===== config.mk =====
export PLATFORM = asap7
export DESIGN_NAME = pixel_array_readout
export DESIGN_NICKNAME = d
export VERILOG_FILES = /design/src/rtl/pixel_pkg.sv /design/src/rtl/readout_fifo.sv /design/src/rtl/pixel_array_readout.sv
export SDC_FILE = /design/constraint.sdc
export NUM_CORES = 1
export LEC_CHECK = 0
export BUFFER_PORTS_ARGS = -buffer_cell BUFx4_ASAP7_75t_R
export CORE_AREA = 1 1 17.2 17.4
export CORNER = BC
export CTS_CLUSTER_SIZE = 28
export DETAILED_ROUTE_END_ITERATION = 10
export DIE_AREA = 0 0 18.2 18.4
export GPL_ROUTABILITY_DRIVEN = 0
export SYNTH_ARGS = -nofsm -noshare
export SYNTH_HDL_FRONTEND = slang
export SYNTH_SLANG_ARGS = --single-unit

===== constraint.sdc =====
# times in ps, capacitances in fF
create_clock -name clk -period 350 [get_ports clk]
set_clock_uncertainty 10 [all_clocks]
set_input_delay 17.5 -clock clk [delete_from_list [all_inputs] [get_ports clk]]
set_output_delay 17.5 -clock clk [all_outputs]
set_load 0.5 [all_outputs]

===== src/rtl/pixel_pkg.sv =====
// Shared types and constants for the 2x2 pixel array readout.
package pixel_pkg;

  typedef enum logic [1:0] {
    IDLE  = 2'd0,
    PUSH0 = 2'd1,
    PUSH1 = 2'd2
  } seq_state_t;

  localparam int PIX_W_DEF      = 8;
  localparam int ACC_W_DEF      = 12;
  localparam int FIFO_DEPTH_DEF = 4;

  localparam int NUM_ROWS = 2;
  localparam int NUM_COLS = 2;
  localparam int NUM_PIX  = NUM_ROWS * NUM_COLS;

  // Pixel k sits at k = 2*row + col.
  localparam int PIX_R0C0 = 0;
  localparam int PIX_R0C1 = 1;
  localparam int PIX_R1C0 = 2;
  localparam int PIX_R1C1 = 3;

  function automatic logic [1:0] pix_index(input logic row, input logic col);
    return {row, col};
  endfunction

endpackage


===== src/rtl/readout_fifo.sv =====
// Synchronous output buffer with full/empty flags and same-cycle push/pop.
module readout_fifo
  import pixel_pkg::*;
#(
  parameter int WIDTH = PIX_W_DEF + 2,
  parameter int DEPTH = FIFO_DEPTH_DEF
) (
  input  logic             clk,
  input  logic             reset,
  input  logic             push,
  input  logic [WIDTH-1:0] push_data,
  input  logic             pop,
  output logic [WIDTH-1:0] pop_data,
  output logic             full,
  output logic             empty
);

  localparam int AW = (DEPTH > 1) ? $clog2(DEPTH) : 1;

  logic [WIDTH-1:0] mem_reg [DEPTH];
  logic [AW-1:0]    wr_ptr_reg;
  logic [AW-1:0]    rd_ptr_reg;
  logic [AW:0]      count_reg;
  logic [AW:0]      count_next;
  logic             do_push;
  logic             do_pop;

  assign full  = (count_reg == (AW+1)'(DEPTH));
  assign empty = (count_reg == '0);

  // A pop frees a slot in the same cycle, so a full buffer still accepts.
  assign do_pop  = pop & ~empty;
  assign do_push = push & (~full | do_pop);

  assign pop_data = mem_reg[rd_ptr_reg];

  always_comb begin
    count_next = count_reg;
    case ({do_push, do_pop})
      2'b10:   count_next = count_reg + (AW+1)'(1);
      2'b01:   count_next = count_reg - (AW+1)'(1);
      default: count_next = count_reg;
    endcase
  end

  always_ff @(posedge clk) begin
    if (reset) begin
      wr_ptr_reg <= '0;
      rd_ptr_reg <= '0;
      count_reg  <= '0;
    end else begin
      count_reg <= count_next;
      if (do_push) wr_ptr_reg <= wr_ptr_reg + AW'(1);
      if (do_pop)  rd_ptr_reg <= rd_ptr_reg + AW'(1);
    end
  end

  always_ff @(posedge clk) begin
    if (do_push) mem_reg[wr_ptr_reg] <= push_data;
  end

endmodule


===== src/rtl/pixel_array_readout.sv =====
// 2x2 pixel array: saturating charge integration, row readout sequencer, output buffer.
// Optional protocol checker enabled by defining PIXEL_PROTOCOL_CHECK_EN.
module pixel_array_readout
  import pixel_pkg::*;
#(
  parameter int PIX_W      = PIX_W_DEF,
  parameter int ACC_W      = ACC_W_DEF,
  parameter int FIFO_DEPTH = FIFO_DEPTH_DEF
) (
  input  logic                   clk,
  input  logic                   reset,
  input  logic                   erase,
  input  logic                   expose,
  input  logic                   nre1,
  input  logic                   nre2,
  input  logic                   adc,
  input  logic [4*PIX_W-1:0]     light,
  output logic [PIX_W+1:0]       pix_data,
  output logic                   pix_valid,
  input  logic                   pix_ready,
  output logic                   frame_done,
  output logic                   overrun,
  output logic                   proto_err
);

  logic [ACC_W-1:0] acc_reg [NUM_PIX];

  generate
    for (genvar gi = 0; gi < NUM_PIX; gi++) begin : g_pix
      logic [PIX_W-1:0] light_k;
      logic [ACC_W:0]   sum_k;

      assign light_k = light[gi*PIX_W +: PIX_W];
      assign sum_k   = {1'b0, acc_reg[gi]} + (ACC_W+1)'(light_k);

      always_ff @(posedge clk) begin
        if (reset || erase) begin
          acc_reg[gi] <= '0;
        end else if (expose) begin
          acc_reg[gi] <= sum_k[ACC_W] ? {ACC_W{1'b1}} : sum_k[ACC_W-1:0];
        end
      end
    end
  endgenerate

  seq_state_t state_reg;
  seq_state_t state_next;
  logic       row_reg;
  logic       row_next;
  logic       adc_prev_reg;
  logic       adc_rise;
  logic       one_row;
  logic       push;
  logic       push_col;

  assign adc_rise = adc & ~adc_prev_reg;
  assign one_row  = nre1 ^ nre2;

  always_comb begin
    state_next = state_reg;
    row_next   = row_reg;
    push       = 1'b0;
    push_col   = 1'b0;
    case (state_reg)
      IDLE: begin
        if (adc_rise && one_row) begin
          state_next = PUSH0;
          // Only one enable is low here: nre1 high means row 1 was selected.
          row_next   = nre1;
        end
      end
      PUSH0: begin
        push       = 1'b1;
        push_col   = 1'b0;
        state_next = PUSH1;
      end
      PUSH1: begin
        push       = 1'b1;
        push_col   = 1'b1;
        state_next = IDLE;
      end
      default: state_next = IDLE;
    endcase
  end

  always_ff @(posedge clk) begin
    if (reset) begin
      state_reg    <= IDLE;
      row_reg      <= 1'b0;
      adc_prev_reg <= 1'b0;
    end else begin
      state_reg    <= state_next;
      row_reg      <= row_next;
      adc_prev_reg <= adc;
    end
  end

  logic [PIX_W-1:0] push_code;
  logic [PIX_W+1:0] push_data;
  logic             fifo_full;
  logic             fifo_empty;
  logic             pop_fire;
  logic             drop;

  assign push_code = acc_reg[pix_index(row_reg, push_col)][ACC_W-1 -: PIX_W];
  assign push_data = {row_reg, push_col, push_code};
  assign pop_fire  = pix_valid & pix_ready;
  assign drop      = push & fifo_full & ~pop_fire;

  readout_fifo #(
    .WIDTH (PIX_W + 2),
    .DEPTH (FIFO_DEPTH)
  ) u_fifo (
    .clk       (clk),
    .reset     (reset),
    .push      (push),
    .push_data (push_data),
    .pop       (pix_ready),
    .pop_data  (pix_data),
    .full      (fifo_full),
    .empty     (fifo_empty)
  );

  assign pix_valid = ~fifo_empty;

  logic frame_done_reg;
  logic overrun_reg;

  always_ff @(posedge clk) begin
    if (reset) begin
      frame_done_reg <= 1'b0;
      overrun_reg    <= 1'b0;
    end else begin
      // Fires after the row-1 col-1 push cycle whether or not the word fit.
      frame_done_reg <= (state_reg == PUSH1) && row_reg;
      overrun_reg    <= overrun_reg | drop;
    end
  end

  assign frame_done = frame_done_reg;
  assign overrun    = overrun_reg;

`ifdef PIXEL_PROTOCOL_CHECK_EN
  logic proto_err_reg;

  always_ff @(posedge clk) begin
    if (reset) begin
      proto_err_reg <= 1'b0;
    end else begin
      proto_err_reg <= proto_err_reg
                     | (~nre1 & ~nre2)
                     | (expose & erase)
                     | (adc & nre1 & nre2)
                     | (expose & adc);
    end
  end

  assign proto_err = proto_err_reg;
`else
  assign proto_err = 1'b0;
`endif

endmodule


===== asap7_excerpts/config.mk =====
# Excerpt of asap7/config.mk
# The design's config.mk overrides what is set with ?=.
export DONT_USE_CELLS          = *x1p*_ASAP7* *xp*_ASAP7*
export DONT_USE_CELLS          += SDF* ICG*
export IO_PLACER_H             ?= M4
export IO_PLACER_V             ?= M5
export PLACE_DENSITY ?= 0.60
export MIN_ROUTING_LAYER       ?= M2
export MIN_CLK_ROUTING_LAYER   ?= M4
export MAX_ROUTING_LAYER       ?= M7

===== asap7_excerpts/tech.lef =====
# Excerpt of asap7/lef/asap7_tech_1x_201209.lef
LAYER M1
  TYPE ROUTING ;
  DIRECTION VERTICAL ;
  PITCH 0.036 ;
  WIDTH 0.018 ;
END M1
LAYER M2
  TYPE ROUTING ;
  DIRECTION HORIZONTAL ;
  WIDTH 0.018 ;
  PITCH 0.045 0.036 ;
END M2
LAYER M3
  TYPE ROUTING ;
  DIRECTION VERTICAL ;
  PITCH 0.036 ;
  WIDTH 0.018 ;
END M3
LAYER M4
  TYPE ROUTING ;
  DIRECTION HORIZONTAL ;
  PITCH 0.048 ;
  WIDTH 0.024 ;
END M4
LAYER M5
  TYPE ROUTING ;
  DIRECTION VERTICAL ;
  PITCH 0.048 ;
  WIDTH 0.024 ;
END M5
LAYER M6
  TYPE ROUTING ;
  DIRECTION HORIZONTAL ;
  PITCH 0.064 ;
  WIDTH 0.032 ;
END M6
LAYER M7
  TYPE ROUTING ;
  DIRECTION VERTICAL ;
  PITCH 0.064 ;
  WIDTH 0.032 ;
  TYPE ROUTING ;
  DIRECTION VERTICAL ;
END M7
# Excerpt of asap7/lef/asap7sc7p5t_28_R_1x_220121a.lef
SITE asap7sc7p5t
  CLASS CORE ;
  SIZE 0.054 BY 0.270 ;
END asap7sc7p5t

===== asap7_excerpts/setRC.tcl =====
# Excerpt of asap7/setRC.tcl
# Resistance in kohm and capacitance in fF, per um of wire. Final timing uses extracted values instead.
set_layer_rc -layer M2 -resistance 4.62311E-02 -capacitance 1.84542E-01
set_layer_rc -layer M3 -resistance 3.63251E-02 -capacitance 1.53955E-01
set_layer_rc -layer M4 -resistance 2.03083E-02 -capacitance 1.89434E-01
set_layer_rc -layer M5 -resistance 1.93005E-02 -capacitance 1.71593E-01
set_layer_rc -layer M6 -resistance 1.18619E-02 -capacitance 1.76146E-01
set_layer_rc -layer M7 -resistance 1.25311E-02 -capacitance 1.47030E-01
set_wire_rc -signal -resistance 3.23151E-02 -capacitance 1.73323E-01
set_wire_rc -clock -resistance 5.13971E-02 -capacitance 1.44549E-01

===== asap7_excerpts/cells.lib =====
/* An excerpt, not the whole library; the values are those that the flow read. Cells: for some kinds
   of gate, the type with the most total area after synthesis of run 1. Some cells of the worst
   setup path after layout of run 1 are included. Some of that path's arcs have their delay table,
   with only the index points near the path's slews and loads. Of an arc's conditions, only those
   that set its delay on the path are kept. Units and nominal conditions, the same in each file, are
   given once. Everything else is left out. */
/* asap7/lib/NLDM/asap7sc7p5t_AO_RVT_FF_nldm_211120.lib.gz */
library (asap7sc7p5t_AO_RVT_FF_nldm_211120) {
  delay_model : table_lookup;
  capacitive_load_unit (1,ff);
  leakage_power_unit : "1pW";
  time_unit : "1ps";
  voltage_unit : "1V";
  nom_temperature : 0;
  nom_voltage : 0.77;
  operating_conditions (PVT_0P77V_0C) {
    process : 1;
    temperature : 0;
    voltage : 0.77;
  }
  lu_table_template (delay_template_7x7_x1) {
    variable_1 : input_net_transition;
    variable_2 : total_output_net_capacitance;
  }
  cell (AOI221x1_ASAP7_75t_R) {
    area : 0.20412;
    pin (Y) {
      direction : output;
      function : "(!A1 * !B1 * !C) + (!A1 * !B2 * !C) + (!A2 * !B1 * !C) + (!A2 * !B2 * !C)";
      timing () {
        related_pin : "B2";
        timing_sense : negative_unate;
        timing_type : combinational;
        when : "(A1 * !A2 * B1 * !C)";
        cell_rise (delay_template_7x7_x1) {
          index_1 ("10, 20, 40");
          index_2 ("0.72, 1.44");
          values ( \
            "11.1408, 13.9264", \
            "13.1934, 16.2399", \
            "16.0672, 19.7238" \
          );
        }
      }
    }
    pin (A1) {
      direction : input;
      capacitance : 0.975663;
      rise_capacitance : 0.958602;
      fall_capacitance : 0.975663;
    }
    pin (A2) {
      direction : input;
      capacitance : 0.929709;
      rise_capacitance : 0.919729;
      fall_capacitance : 0.929709;
    }
    pin (B1) {
      direction : input;
      capacitance : 0.978058;
      rise_capacitance : 0.962469;
      fall_capacitance : 0.978058;
    }
    pin (B2) {
      direction : input;
      capacitance : 0.937198;
      rise_capacitance : 0.927948;
      fall_capacitance : 0.937198;
    }
    pin (C) {
      direction : input;
      capacitance : 0.953341;
      rise_capacitance : 0.953341;
      fall_capacitance : 0.952166;
    }
  }
}
/* asap7/lib/NLDM/asap7sc7p5t_INVBUF_RVT_FF_nldm_220122.lib.gz */
library (asap7sc7p5t_INVBUF_RVT_FF_nldm_211120) {
  lu_table_template (delay_template_7x7_x1) {
    variable_1 : input_net_transition;
    variable_2 : total_output_net_capacitance;
  }
  cell (INVx1_ASAP7_75t_R) {
    area : 0.04374;
    pin (Y) {
      direction : output;
      function : "!A";
      timing () {
        related_pin : "A";
        timing_sense : negative_unate;
        timing_type : combinational;
        cell_rise (delay_template_7x7_x1) {
          index_1 ("10, 20");
          index_2 ("1.44, 2.88");
          values ( \
            "8.77241, 12.5882", \
            "11.5546, 16.0743" \
          );
        }
      }
    }
    pin (A) {
      direction : input;
      capacitance : 0.683716;
      rise_capacitance : 0.683678;
      fall_capacitance : 0.683716;
    }
  }
}
/* asap7/lib/NLDM/asap7sc7p5t_OA_RVT_FF_nldm_211120.lib.gz */
library (asap7sc7p5t_OA_RVT_FF_nldm_211120) {
  lu_table_template (delay_template_7x7_x1) {
    variable_1 : input_net_transition;
    variable_2 : total_output_net_capacitance;
  }
  cell (OA211x2_ASAP7_75t_R) {
    area : 0.11664;
    pin (Y) {
      direction : output;
      function : "(A1 * B * C) + (A2 * B * C)";
      timing () {
        related_pin : "B";
        timing_sense : positive_unate;
        timing_type : combinational;
        when : "(A1 * !A2 * C)";
        cell_rise (delay_template_7x7_x1) {
          index_1 ("10, 20, 40");
          index_2 ("1.44, 2.88, 5.76");
          values ( \
            "21.0047, 23.8775, 28.6563", \
            "23.1398, 26.0131, 30.7879", \
            "26.4805, 29.3783, 34.2161" \
          );
        }
      }
    }
    pin (A1) {
      direction : input;
      capacitance : 0.541166;
      rise_capacitance : 0.536639;
      fall_capacitance : 0.541166;
    }
    pin (A2) {
      direction : input;
      capacitance : 0.570419;
      rise_capacitance : 0.570067;
      fall_capacitance : 0.570419;
    }
    pin (B) {
      direction : input;
      capacitance : 0.437017;
      rise_capacitance : 0.437017;
      fall_capacitance : 0.430291;
    }
    pin (C) {
      direction : input;
      capacitance : 0.447261;
      rise_capacitance : 0.447261;
      fall_capacitance : 0.439142;
    }
  }
}
/* asap7/lib/NLDM/asap7sc7p5t_SIMPLE_RVT_FF_nldm_211120.lib.gz */
library (asap7sc7p5t_SIMPLE_RVT_FF_nldm_250407) {
  lu_table_template (delay_template_7x7) {
    variable_1 : input_net_transition;
    variable_2 : total_output_net_capacitance;
  }
  cell (AND2x2_ASAP7_75t_R) {
    area : 0.08748;
    cell_leakage_power : 91.3895;
    leakage_power () {
      value : 91.3895;
    }
    pin (Y) {
      direction : output;
      function : "(A * B)";
    }
    pin (A) {
      direction : input;
      capacitance : 0.565527;
      rise_capacitance : 0.565527;
      fall_capacitance : 0.554236;
    }
    pin (B) {
      direction : input;
      capacitance : 0.577011;
      rise_capacitance : 0.576139;
      fall_capacitance : 0.577011;
    }
  }
  cell (AND4x2_ASAP7_75t_R) {
    area : 0.11664;
    pin (Y) {
      direction : output;
      function : "(A * B * C * D)";
      timing () {
        related_pin : "C";
        timing_sense : positive_unate;
        timing_type : combinational;
        cell_rise (delay_template_7x7) {
          index_1 ("10, 20");
          index_2 ("11.52, 23.04, 46.08");
          values ( \
            "44.3391, 60.3978, 91.1346", \
            "45.783, 61.8433, 92.5866" \
          );
        }
      }
    }
    pin (A) {
      direction : input;
      capacitance : 0.656848;
      rise_capacitance : 0.655768;
      fall_capacitance : 0.656848;
    }
    pin (B) {
      direction : input;
      capacitance : 0.613642;
      rise_capacitance : 0.613642;
      fall_capacitance : 0.602716;
    }
    pin (C) {
      direction : input;
      capacitance : 0.611367;
      rise_capacitance : 0.611367;
      fall_capacitance : 0.600087;
    }
    pin (D) {
      direction : input;
      capacitance : 0.629098;
      rise_capacitance : 0.629098;
      fall_capacitance : 0.616871;
    }
  }
  cell (MAJx2_ASAP7_75t_R) {
    area : 0.13122;
    pin (Y) {
      direction : output;
      function : "(A * B) + (A * C) + (B * C)";
      timing () {
        related_pin : "C";
        timing_sense : positive_unate;
        timing_type : combinational;
        when : "(A * !B)";
        cell_rise (delay_template_7x7) {
          index_1 ("40, 80, 160");
          index_2 ("1.44, 2.88");
          values ( \
            "23.0946, 25.7364", \
            "27.2113, 29.942", \
            "32.2836, 35.1887" \
          );
        }
      }
    }
    pin (A) {
      direction : input;
      capacitance : 0.660089;
      rise_capacitance : 0.660089;
      fall_capacitance : 0.659783;
    }
    pin (B) {
      direction : input;
      capacitance : 1.2507;
      rise_capacitance : 1.23965;
      fall_capacitance : 1.2507;
    }
    pin (C) {
      direction : input;
      capacitance : 1.07706;
      rise_capacitance : 1.07451;
      fall_capacitance : 1.07706;
    }
  }
  cell (NAND2x1_ASAP7_75t_R) {
    area : 0.08748;
    cell_leakage_power : 73.0228;
    leakage_power () {
      value : 73.0228;
    }
    pin (Y) {
      direction : output;
      function : "(!A) + (!B)";
      timing () {
        related_pin : "A";
        timing_sense : negative_unate;
        timing_type : combinational;
        cell_fall (delay_template_7x7) {
          index_1 ("10, 20, 40");
          index_2 ("1.44, 2.88");
          values ( \
            "8.19198, 11.166", \
            "9.55224, 12.9468", \
            "11.3913, 15.4823" \
          );
        }
      }
    }
    pin (A) {
      direction : input;
      capacitance : 1.07898;
      rise_capacitance : 1.07898;
      fall_capacitance : 1.04531;
    }
    pin (B) {
      direction : input;
      capacitance : 1.08055;
      rise_capacitance : 1.07894;
      fall_capacitance : 1.08055;
    }
  }
  cell (NOR2x2_ASAP7_75t_R) {
    area : 0.1458;
    pin (Y) {
      direction : output;
      function : "(!A * !B)";
      timing () {
        related_pin : "B";
        timing_sense : negative_unate;
        timing_type : combinational;
        cell_fall (delay_template_7x7) {
          index_1 ("20, 40, 80, 160");
          index_2 ("1.44, 2.88, 5.76");
          values ( \
            "8.93499, 11.553, 15.7468", \
            "11.2469, 14.6501, 20.1329", \
            "14.3224, 18.793, 26.023", \
            "18.4472, 24.3319, 33.7411" \
          );
        }
      }
    }
    pin (A) {
      direction : input;
      capacitance : 2.10831;
      rise_capacitance : 2.03878;
      fall_capacitance : 2.10831;
    }
    pin (B) {
      direction : input;
      capacitance : 2.22658;
      rise_capacitance : 2.22658;
      fall_capacitance : 2.22236;
    }
  }
}
/* asap7/lib/NLDM/asap7sc7p5t_SEQ_RVT_FF_nldm_220123.lib */
library (asap7sc7p5t_SEQ_RVT_FF_nldm_220123) {
  cell (DFFHQNx1_ASAP7_75t_R) {
    area : 0.2916;
    leakage_power () {
      value : 150.698;
    }
    pin (QN) {
      direction : output;
      function : "IQN";
    }
    pin (CLK) {
      direction : input;
      capacitance : 0.52201;
      rise_capacitance : 0.517449;
      fall_capacitance : 0.52201;
    }
    pin (D) {
      direction : input;
      capacitance : 0.62135;
      rise_capacitance : 0.62135;
      fall_capacitance : 0.619256;
    }
    ff (IQN,IQNN) {
      clocked_on : "CLK";
      next_state : "!D";
    }
  }
}

[Use of the excerpt's cells after synthesis of run 1]
Cells by type
  DFFHQNx1: number 103, area 30.035 sq um
  NAND2x1: number 79, area 6.911 sq um
  AND2x2: number 60, area 5.249 sq um
  OA211x2: number 44, area 5.132 sq um
  INVx1: number 100, area 4.374 sq um
  AOI221x1: number 10, area 2.041 sq um
  MAJx2: number 15, area 1.968 sq um
  NOR2x2: number 1, area 0.146 sq um
  AND4x2: number 1, area 0.117 sq um
  other types (36): number 427, area 46.539 sq um
  total: number 840, area 102.512 sq um

[Cell delays on the worst setup path of the routed design of run 1]
Loads are pin plus wire capacitance. Wire resistance can move a delay away from a plain table lookup.
Start of the path
  kind: flip-flop to flip-flop
  clock arrival at the launching flip-flop: 52.0 ps
Arcs
  DFFHQNx1: arc CLK->QN, edge in and out rise->fall, wire delay to the input 0.0 ps, input transition 25.0 ps, load capacitance 0.78 fF, arc delay 37.7 ps
  INVx1: arc A->Y, edge in and out fall->rise, wire delay to the input 0.1 ps, input transition 13.0 ps, load capacitance 2.34 fF, arc delay 12.0 ps
  NAND2x1: arc A->Y, edge in and out rise->fall, wire delay to the input 0.2 ps, input transition 17.3 ps, load capacitance 2.41 fF, arc delay 11.3 ps
  FAx1: arc CI->CON, edge in and out fall->rise, wire delay to the input 0.1 ps, input transition 14.9 ps, load capacitance 2.38 fF, arc delay 25.3 ps
  MAJx2: arc C->Y, edge in and out rise->rise, wire delay to the input 0.2 ps, input transition 44.2 ps, load capacitance 1.67 fF, arc delay 23.9 ps
  OA211x2: arc B->Y, edge in and out rise->rise, wire delay to the input 0.1 ps, input transition 10.1 ps, load capacitance 1.83 fF, arc delay 21.7 ps
  OA31x2: arc A2->Y, edge in and out rise->rise, wire delay to the input 0.2 ps, input transition 11.6 ps, load capacitance 3.92 fF, arc delay 25.5 ps
  AND4x2: arc C->Y, edge in and out rise->rise, wire delay to the input 0.2 ps, input transition 17.4 ps, load capacitance 13.66 fF, arc delay 47.4 ps
  NOR2x2: arc B->Y, edge in and out rise->fall, wire delay to the input 2.1 ps, input transition 50.8 ps, load capacitance 5.42 fF, arc delay 20.6 ps
  AOI221x1: arc B2->Y, edge in and out fall->rise, wire delay to the input 0.9 ps, input transition 36.7 ps, load capacitance 0.68 fF, arc delay 15.4 ps
End of the path
  data arrival time: 297.1 ps
  data required time: 378.2 ps
  slack: 81.0 ps

==> results.cfg, run 1 <==
[setup_path]
path_class = reg2reg
critical_path_buf_inv_count = 1
crit_family = simple AND/OR/NAND/NOR gates
arrival_ps = 297
max_stage_delay_ps = 47
path_max_fanout = 12
cp_cell_sequence = INVx1 > NAND2x1 > FAx1 > MAJx2 > OA211x2 > OA31x2 > AND4x2 > NOR2x2 > AOI221x1
cp-end-kind = flip-flop
reg2reg_slack_ps = 81
worst-endpoint-required_ps = 378
slowest_stage = AND4x2
worst_setup_path_start_kind = flip-flop

[cts]
root_buffer = BUFx4
cts.sinks = 103
cts_buffers = 9
clk_latency_ps = 52
cts_tree = built
cts_buffer_depth = 2
clkSlewWorstSetupHoldPaths_ps = 25
cts_hold_buf = 23
cts.repair.resized = 0
cts_setup_buffers = 0
h-tree-depth = 3

[place]
hpwlAfterDp_mm = 1.40
dpl.cell_count = 973
dpl_worst_slack_ps = 80.8
port-buffer-count = 52

[logic_synthesis]
syn_area_um2 = 103
syn-num-nets = 884
synth_ff_type = DFFHQNx1
syn_inst = 840
synthDistinctLibCells = 45
avgSynthCellArea_um2 = 0.122
ys_seq_area_share_pct = 29.3
yosys_warnings = 1
synth-seq-cells = 103
synthArstFlopShare_pct = 0

[sta]
setup_ws_ps = 81.0
setup_violations = 0
period_minus_slack_ps = 269
rsz0062_at_grt = false
drv_slew = 0
timing.setup.tns_ps = 0
period_share_pct = 76.8
hold_viol = 0
slew-limit-headroom_pct = 60.3
max_freq_ghz = 3.72
worst_slew_pin_slew_ps = 127

[route]
vias = 7091
firstDrtPassIters = 3
ant_nets = 0
drtIter0Drc = 151
routed_wl_mm = 1.86
drc = 0
vias_per_cell = 6.99
wl_per_cell_um = 1.83

[layout]
num-nets-final = 934
final_cell_mix = DFFHQNx1 (103), INVx1 (100), NAND2x1 (79), BUFx4 (61), AND2x2 (60)
largest_reg_flops = 48
final_common_cell = DFFHQNx1
num_antenna_cells = 0
syn2layout_area_growth_pct = 10.1
drive_gt1_share_pct = 38.3
final_cell_count_no_fill = 1015

[grt]
grt_pass1_vias = 6555
gr-usage-all-layers_pct = 6.92
grt_overflow_total = 0
grt_pass1_wl_mm = 3.09
grt_max_degree = 49

[die]
io_pins = 54
die_h_um = 18.4
coreArea_um2 = 262
placementRows = 60
initial_utilization_pct = 39.2
die_w_um = 18.2
die-area_um2 = 335

[outcome]
status = finished clean

[job]
max-cap-violations = 0

[worst_hold_path]
hold_path_class = in2reg

[power]
power.density_mw_per_mm2 = 11100
p_leak_uw = 0.0760
vdd_drop_max_mv = 4.98
total_power_uw = 1260
==> logic make-up (layout without fill, tap and decap cells) <==
group | Yosys count | in the layout | synth area share, %
XOR/XNOR | 41 | 41 | 6.44
other | 1 | 1 | 0.0427
flip-flops | 103 | 103 | 29.3
AO/OA/AOI/OAI | 238 | 238 | 27.4
AND/OR/NAND/NOR | 294 | 294 | 26.3
adder cells (fa/ha/maj) | 19 | 19 | 2.72
buffers and inverters | 144 | 199 | 7.87
==> metal layers <==
metal | routed length [µm] | GRT usage (%) | part of all wire, %
M5 | 39 | 1.30 | 2.1
M6 | 0 | 0 | 0
M4 | 96 | 2.02 | 5.2
M3 | 890 | 13.4 | 48
M7 | 0 | 0 | 0
M2 | 835 | 17.1 | 45
==> tightest hold or removal path: cells and delay by family <==
kind / cells / cell delay, ps
AOI/OAI and AO/OA: 1 / 8
buffers and inverters: 3 / 49
==> area by class of cell <==
cell class	instances	area (µm²)
timing repair buffer	82	7.55
fill	1382	149
clock inverter	4	1.06
sequential	103	30.0
clock buffer	12	1.82
tie	1	0.0437
inverter	101	4.45
tap	120	3.50
multi-input combinational	592	64.4
==> power by group <==
group	internal (µW)	leakage (µW)	total [µW]	switching, µW
logic	213	0.0579	364	152
clock network	149	0.00196	319	169
registers	534	0.0161	575	41.1
==> stage by stage <==
| step | area [µm²] | hold slack (ps) | utilization [%] |
|---|---|---|---|
| detailed placement | 108 | 27.6 | 41.3 |
| finish | 113 | 1.75 | 43.1 |
| global route | 113 | 0.0173 | 43.1 |
| global placement | 108 | 27.3 | 41.3 |
| floorplan | 103 | 9.65 | - |
| CTS | 113 | 0.118 | 43.1 |
==> cells in the mapped netlist, drive strengths merged, types with 18 or more instances <==
master | instances | area share (%)
DFFHQN | 103 | 29
INV | 101 | 4.3
NAND2 | 79 | 6.7
AND2 | 61 | 5.3
OA21 | 51 | 5.1
AO21 | 48 | 4.1
OA211 | 44 | 5.0
BUF | 43 | 3.5
AND3 | 38 | 3.2
NOR2 | 33 | 2.9
OR3 | 33 | 2.9
AOI21 | 30 | 3.4
XNOR2 | 28 | 4.4
OR2 | 20 | 1.7
OAI21 | 18 | 2.0
==> worst paths after layout <==
kind / startpoint / to / cells after the start
worst min-delay path: reset / u_fifo.wr_ptr_reg[0]$_SDFFE_PP0P_ / 4
worst max-delay path: acc_reg[3][0]$_SDFFCE_PN0P_ / acc_reg[3][6]$_SDFFCE_PN0P_ / 9
worst min register to register: u_fifo.mem_reg[2][9]$_DFFE_PP_ / u_fifo.mem_reg[2][9]$_DFFE_PP_ / 1
worst max register to register: acc_reg[3][0]$_SDFFCE_PN0P_ / acc_reg[3][6]$_SDFFCE_PN0P_ / 9
Note: power is estimated with default switching activity, not from simulation.
==> inputs of run 2 (changes only) <==
- ABC_AREA: default -> 1
- CORE_AREA: 1 1 17.2 17.4 -> 1 1 17.6 17.8
- DIE_AREA: 0 0 18.2 18.4 -> 0 0 18.6 18.8
- clock period: 350 -> 260 ps (I/O delays scaled with it)
==> results.cfg, run 2 <==
[die]
die_w_um = 18.6
die-area_um2 = 350
io_pins = 54
die_h_um = 18.8
initial_utilization_pct = 39.5
coreArea_um2 = 272
placementRows = 61

[sta]
rsz0062_at_grt = false
period_share_pct = 91.7
hold_viol = 0
worst_slew_pin_slew_ps = 106
period_minus_slack_ps = 238
max_freq_ghz = 4.20
setup_violations = 0
drv_slew = 0
slew-limit-headroom_pct = 66.8
timing.setup.tns_ps = 0
setup_ws_ps = 21.7

[layout]
final_cell_mix = INVx1 (132), NAND2x1 (129), OAI21x1 (118), NOR2x1 (105), DFFHQNx1 (103)
ff_latch_area_um2 = 30.0
final_common_cell = INVx1
largest_reg_flops = 48
final_cell_count_no_fill = 1119
multiInputGateArea_um2 = 68.2
num-nets-final = 1037
nFillCells = 1476
drive_gt1_share_pct = 23.8
syn2layout_area_growth_pct = 11.5
num_antenna_cells = 0

[power]
p_leak_uw = 0.0773
power.density_mw_per_mm2 = 13600
vdd_drop_max_mv = 5.13

[cts]
cts.sinks = 103
clk_latency_ps = 52
cts_tree = built
cts_setup_buffers = 0
root_buffer = BUFx4
h-tree-depth = 3
clkSlewWorstSetupHoldPaths_ps = 25
cts_buffer_depth = 2
cts_buffers = 9
cts.repair.resized = 0

[logic_synthesis]
yosysTopAreaCellShare_pct = 27.9
synth_most_common_cell = INVx1
syn_inst = 916
synth_ff_type = DFFHQNx1
synthArstFlopShare_pct = 0
yosys_warnings = 1
ys_seq_area_share_pct = 27.9
avgSynthCellArea_um2 = 0.117
syn-num-nets = 960
synth_common_cells = INVx1 (132), NAND2x1 (129), OAI21x1 (118)
yosysTopAreaCell = DFFHQNx1
synthDistinctLibCells = 33
yosys-top-cells-area = DFFHQNx1 (28%), OAI21x1 (13%), NAND2x1 (10%)
syn_area_um2 = 108
synth-seq-cells = 103

[grt]
grt_pass1_vias = 6769
top_usage_layer = M2
grt_util_m4_pct = 1.38
gr-usage-all-layers_pct = 6.97
gr-usage-m3_pct = 13.7
grt_pass1_wl_mm = 3.18
m2_usage_pct = 17.4
grt_overflow_total = 0
grt_max_degree = 43

[outcome]
status = finished clean

[setup_path]
worst_setup_path_start_kind = flip-flop
worst-endpoint-required_ps = 237
path_max_fanout = 20
arrival_ps = 215
path_class = reg2out
cp-end-kind = output pin

[place]
dpl.cell_count = 1068
hpwlAfterDp_mm = 1.47
dpl_worst_slack_ps = 20.9
port-buffer-count = 52

[route]
vias = 7044
firstDrtPassIters = 3
wl_per_cell_um = 1.70
vias_per_cell = 6.29
ant_nets = 0
drc = 0
drtIter0Drc = 82
routed_wl_mm = 1.90

[worst_hold_path]
hold_path_class = in2reg

[job]
max-cap-violations = 0
[run 2: changes by cell type after synthesis, moves of 42 or more]
cell     before  now
AND2x2       60   14
OAI21x1      18  118
NAND2x1      79  129
NOR2x1       32  105
OA211x2      44    0
AO21x1       48   90
[run 2: power by group]
part	internal, µW	switching, µW	leakage, µW	total [µW]
clock network	201	231	0.00199	432
registers	671	41.7	0.0167	713
logic	251	235	0.0586	487
total	1120	507	0.0773	1630
[run 2: routing by layer]
metal | part of all wire, % | routed length, µm
M2 | 46 | 870
M6 | 0 | 0
M4 | 4.4 | 84
M5 | 2.3 | 43
M7 | 0 | 0
M3 | 47 | 900
[run 2: kinds of logic (layout without fill, tap and decap cells)]
kind of cell             count (synthesis)  count (layout)  synth area share [%]
AO/OA/AOI/OAI                          283             283                  28.2
flip-flops                             103             103                  27.9
adder cells (fa/ha/maj)                  4               4                 0.759
AND/OR/NAND/NOR                        287             287                  24.9
other                                    1               1                0.0407
XOR/XNOR                                63              63                  9.49
buffers and inverters                  175             256                  8.69
[run 2: final timing paths]
| check | startpoint | endpoint | slack (ps) | cells after the start |
|---|---|---|---|---|
| min | light[14] | acc_reg[1][6]$_SDFFCE_PN0P_ | 2 | 5 |
| max reg2reg | acc_reg[2][0]$_SDFFCE_PN0P_ | acc_reg[2][9]$_SDFFCE_PN0P_ | 25 | 11 |
| max | flip-flop | pix_data[0] | 22 | 5 |
| min reg2reg | acc_reg[0][0]$_SDFFCE_PN0P_ | acc_reg[0][0]$_SDFFCE_PN0P_ | 29 | 1 |
[run 2: cell type report]
cell class | instances | area share [%]
Multi-Input combinational cell | 637 | 56.9
Sequential cell | 103 | 25.0
Timing Repair Buffer | 102 | 7.73
Inverter | 139 | 5.17
Tap cell | 122 | 2.97
Clock buffer | 11 | 1.50
Clock inverter | 4 | 0.705
Tie cell | 1 | 0.0365
[run 2: per-stage QoR]
| stage | total power [µW] | utilization [%] | hold WS, ps | cell area (µm²) |
|---|---|---|---|---|
| after detailed placement | 1220 | 42.1 | 22.7 | 115 |
| after floorplan | 1110 | - | 0.835 | 108 |
| after CTS | 1640 | 44.1 | 0.976 | 120 |
| after global routing | 1680 | 44.1 | 0.555 | 120 |
| final | 1630 | 44.1 | 2.16 | 120 |
| after global placement | 1220 | 42.1 | 22.9 | 115 |
[run 2: worst max-delay path, stage by stage (launching register included)]
cell      delay (ps)
DFFHQNx1          42
INVx1             43
AO21x1            30
AO21x1            17
NAND2x1           10
BUFx4             19
[run 2: repair_timing]
action	CTS	global route
endpoints found under the hold margin	33	0
hold buffers	36	0
setup endpoints to repair	0	0
==> inputs of run 3 (changes only) <==
- SLEW_MARGIN: default -> 10
- TNS_END_PERCENT: default -> 50
- clock period: 260 -> 190 ps (I/O delays scaled with it)
==> results.cfg, run 3 (synthesized netlist as in run 2, its figures left out) <==
[outcome]
status = finished, violations left
violations = setup timing

[layout]
design_area_um2 = 138
largest_reg_flops = 48
ff_latch_area_um2 = 30.0
final_cell_count_no_fill = 1310
syn2layout_area_growth_pct = 28.0
final_cell_mix = BUFx3 (182), INVx1 (129), NAND2x1 (124), OAI21x1 (118), NOR2x1 (104)
final_util_pct = 50.6
final_common_cell = BUFx3
nFillCells = 1469
num_antenna_cells = 0
drive_gt1_share_pct = 37.0
num-nets-final = 1227
multiInputGateArea_um2 = 69.2

[route]
vias_per_cell = 6.05
drc = 0
drtIter0Drc = 111
vias = 7924
routed_wl_mm = 2.01
wl_per_cell_um = 1.54
ant_nets = 0
firstDrtPassIters = 2

[sta]
max_freq_ghz = 4.65
period_minus_slack_ps = 215
rsz0062_at_grt = true
period_share_pct = 113
setup_ws_ps = -25.1
hold_viol = 0
setup_violations = 83
worst_slew_pin_slew_ps = 74.1
drv_slew = 0
slew-limit-headroom_pct = 76.8

[die]
placementRows = 61
die-area_um2 = 350
die_w_um = 18.6
initial_utilization_pct = 39.5
io_pins = 54
coreArea_um2 = 272
die_h_um = 18.8

[cts]
clkSlewWorstSetupHoldPaths_ps = 26
cts_buffers = 9
cts.sinks = 103
root_buffer = BUFx4
clk_latency_ps = 52
cts_tree = built
h-tree-depth = 3
cts_buffer_depth = 2

[grt]
gr-usage-m3_pct = 15.1
grt_overflow_total = 0
grt_pass1_vias = 7515
grt_pass1_wl_mm = 3.40
grt_util_m4_pct = 1.34
m2_usage_pct = 17.8
top_usage_layer = M2
grt_max_degree = 21
gr-usage-all-layers_pct = 7.41

[setup_path]
path_class = reg2reg
critical_path_buf_inv_count = 3
max_stage_delay_ps = 41
r2r-end = acc_reg[3][10]$_SDFFCE_PN0P_
worstReg2RegStart = acc_reg[3][0]$_SDFFCE_PN0P_
slowest_stage = DFFHQNx1
worst-endpoint-required_ps = 219
path_max_fanout = 3
cp_cell_sequence = INVx1 > NAND2x1 > FAx1 > INVx1 > NOR2x2 > OAI21x1 > OAI21x1 > NAND2x2 > BUFx6f > AND2x2 > OAI22x1
worst_setup_path_start_kind = flip-flop
ff2ff_path_depth = 11
reg2reg_slack_ps = -25
cp-end-kind = flip-flop
crit_family = simple AND/OR/NAND/NOR gates
arrival_ps = 244

[place]
dpl_worst_slack_ps = -30.8
hpwlAfterDp_mm = 1.56
placed_area_um2 = 130
dpl.cell_count = 1233
port-buffer-count = 52

[worst_hold_path]
hold_path_class = in2reg
min_to = acc_reg[0][9]$_SDFFCE_PN0P_
hold-path-cell-count = 7
hp-start = light[7]

[power]
total_power_uw = 2300
power.density_mw_per_mm2 = 16700
vdd_drop_max_mv = 7.02
p_leak_uw = 0.0995

[job]
max-cap-violations = 0
[run 3: per-layer routing]
| layer | vias to the layer above | routed length, µm | part of all wire, % |
|---|---|---|---|
| M1 | 3427 | - | - |
| M2 | 4249 | 896 | 44 |
| M3 | 207 | 981 | 49 |
| M4 | 41 | 87 | 4.3 |
| M5 | 0 | 48 | 2.4 |
| M6 | 0 | 0 | 0 |
| M7 | - | 0 | 0 |
[run 3: worst reg2reg max path: cells and delay by family (launching register included)]
kind	cells	stage delay, ps
DFF	1	41
adders and majority gates	1	18
AOI/OAI and AO/OA	3	36
buffers and inverters	3	44
and+or+nand+nor	4	53
[run 3: power by group]
part           switching [µW]  internal (µW)
registers                47.6            919
logic                     364            448
clock network             337            184
total                     748           1550
[run 3: worst max path at each step]
stage / from / end / slack, ps / depth (start not counted)
6_report: acc_reg[3][0]$_SDFFCE_PN0P_ / acc_reg[3][10]$_SDFFCE_PN0P_ / -25 / 11
3_3_place_gp: acc_reg[2][0]$_SDFFCE_PN0P_ / acc_reg[2][1]$_SDFFCE_PN0P_ / -28 / 11
5_1_grt: acc_reg[3][0]$_SDFFCE_PN0P_ / acc_reg[3][10]$_SDFFCE_PN0P_ / -33 / 11
4_1_cts: acc_reg[3][0]$_SDFFCE_PN0P_ / acc_reg[3][8]$_SDFFCE_PN0P_ / -25 / 11
3_5_place_dp: acc_reg[2][0]$_SDFFCE_PN0P_ / acc_reg[2][3]$_SDFFCE_PN0P_ / -31 / 11
2_1_floorplan: acc_reg[2][0]$_SDFFCE_PN0P_ / acc_reg[2][1]$_SDFFCE_PN0P_ / -34 / 11
[run 3: area by class of cell]
type	count	area share, %
Clock inverter	6	0.826
Tie cell	1	0.0318
Multi-Input combinational cell	641	50.3
Timing Repair Buffer	287	19.1
Inverter	139	4.54
Timing Repair inverter	1	0.0423
Sequential cell	103	21.8
Tap cell	122	2.58
Clock buffer	10	0.836
[run 3: through the flow]
stage,hold slack (ps),setup TNS [ps]
2_1_floorplan,-2.66,-1672
3_3_place_gp,19.0,-1245
3_5_place_dp,18.9,-1352
4_1_cts,0.0459,-1089
5_1_grt,0.995,-1856
6_report,1.67,-1096
[run 3: what timing repair did]
item / CTS / global route
cloned: 7 / 0
setup endpoints to repair: 86 / 102
hold endpoints to repair: 33 / 0
gates resized for setup: 30 / 2
setup buffers: 7 / 8
hold buffers: 39 / 0
pin swaps: 40 / 22
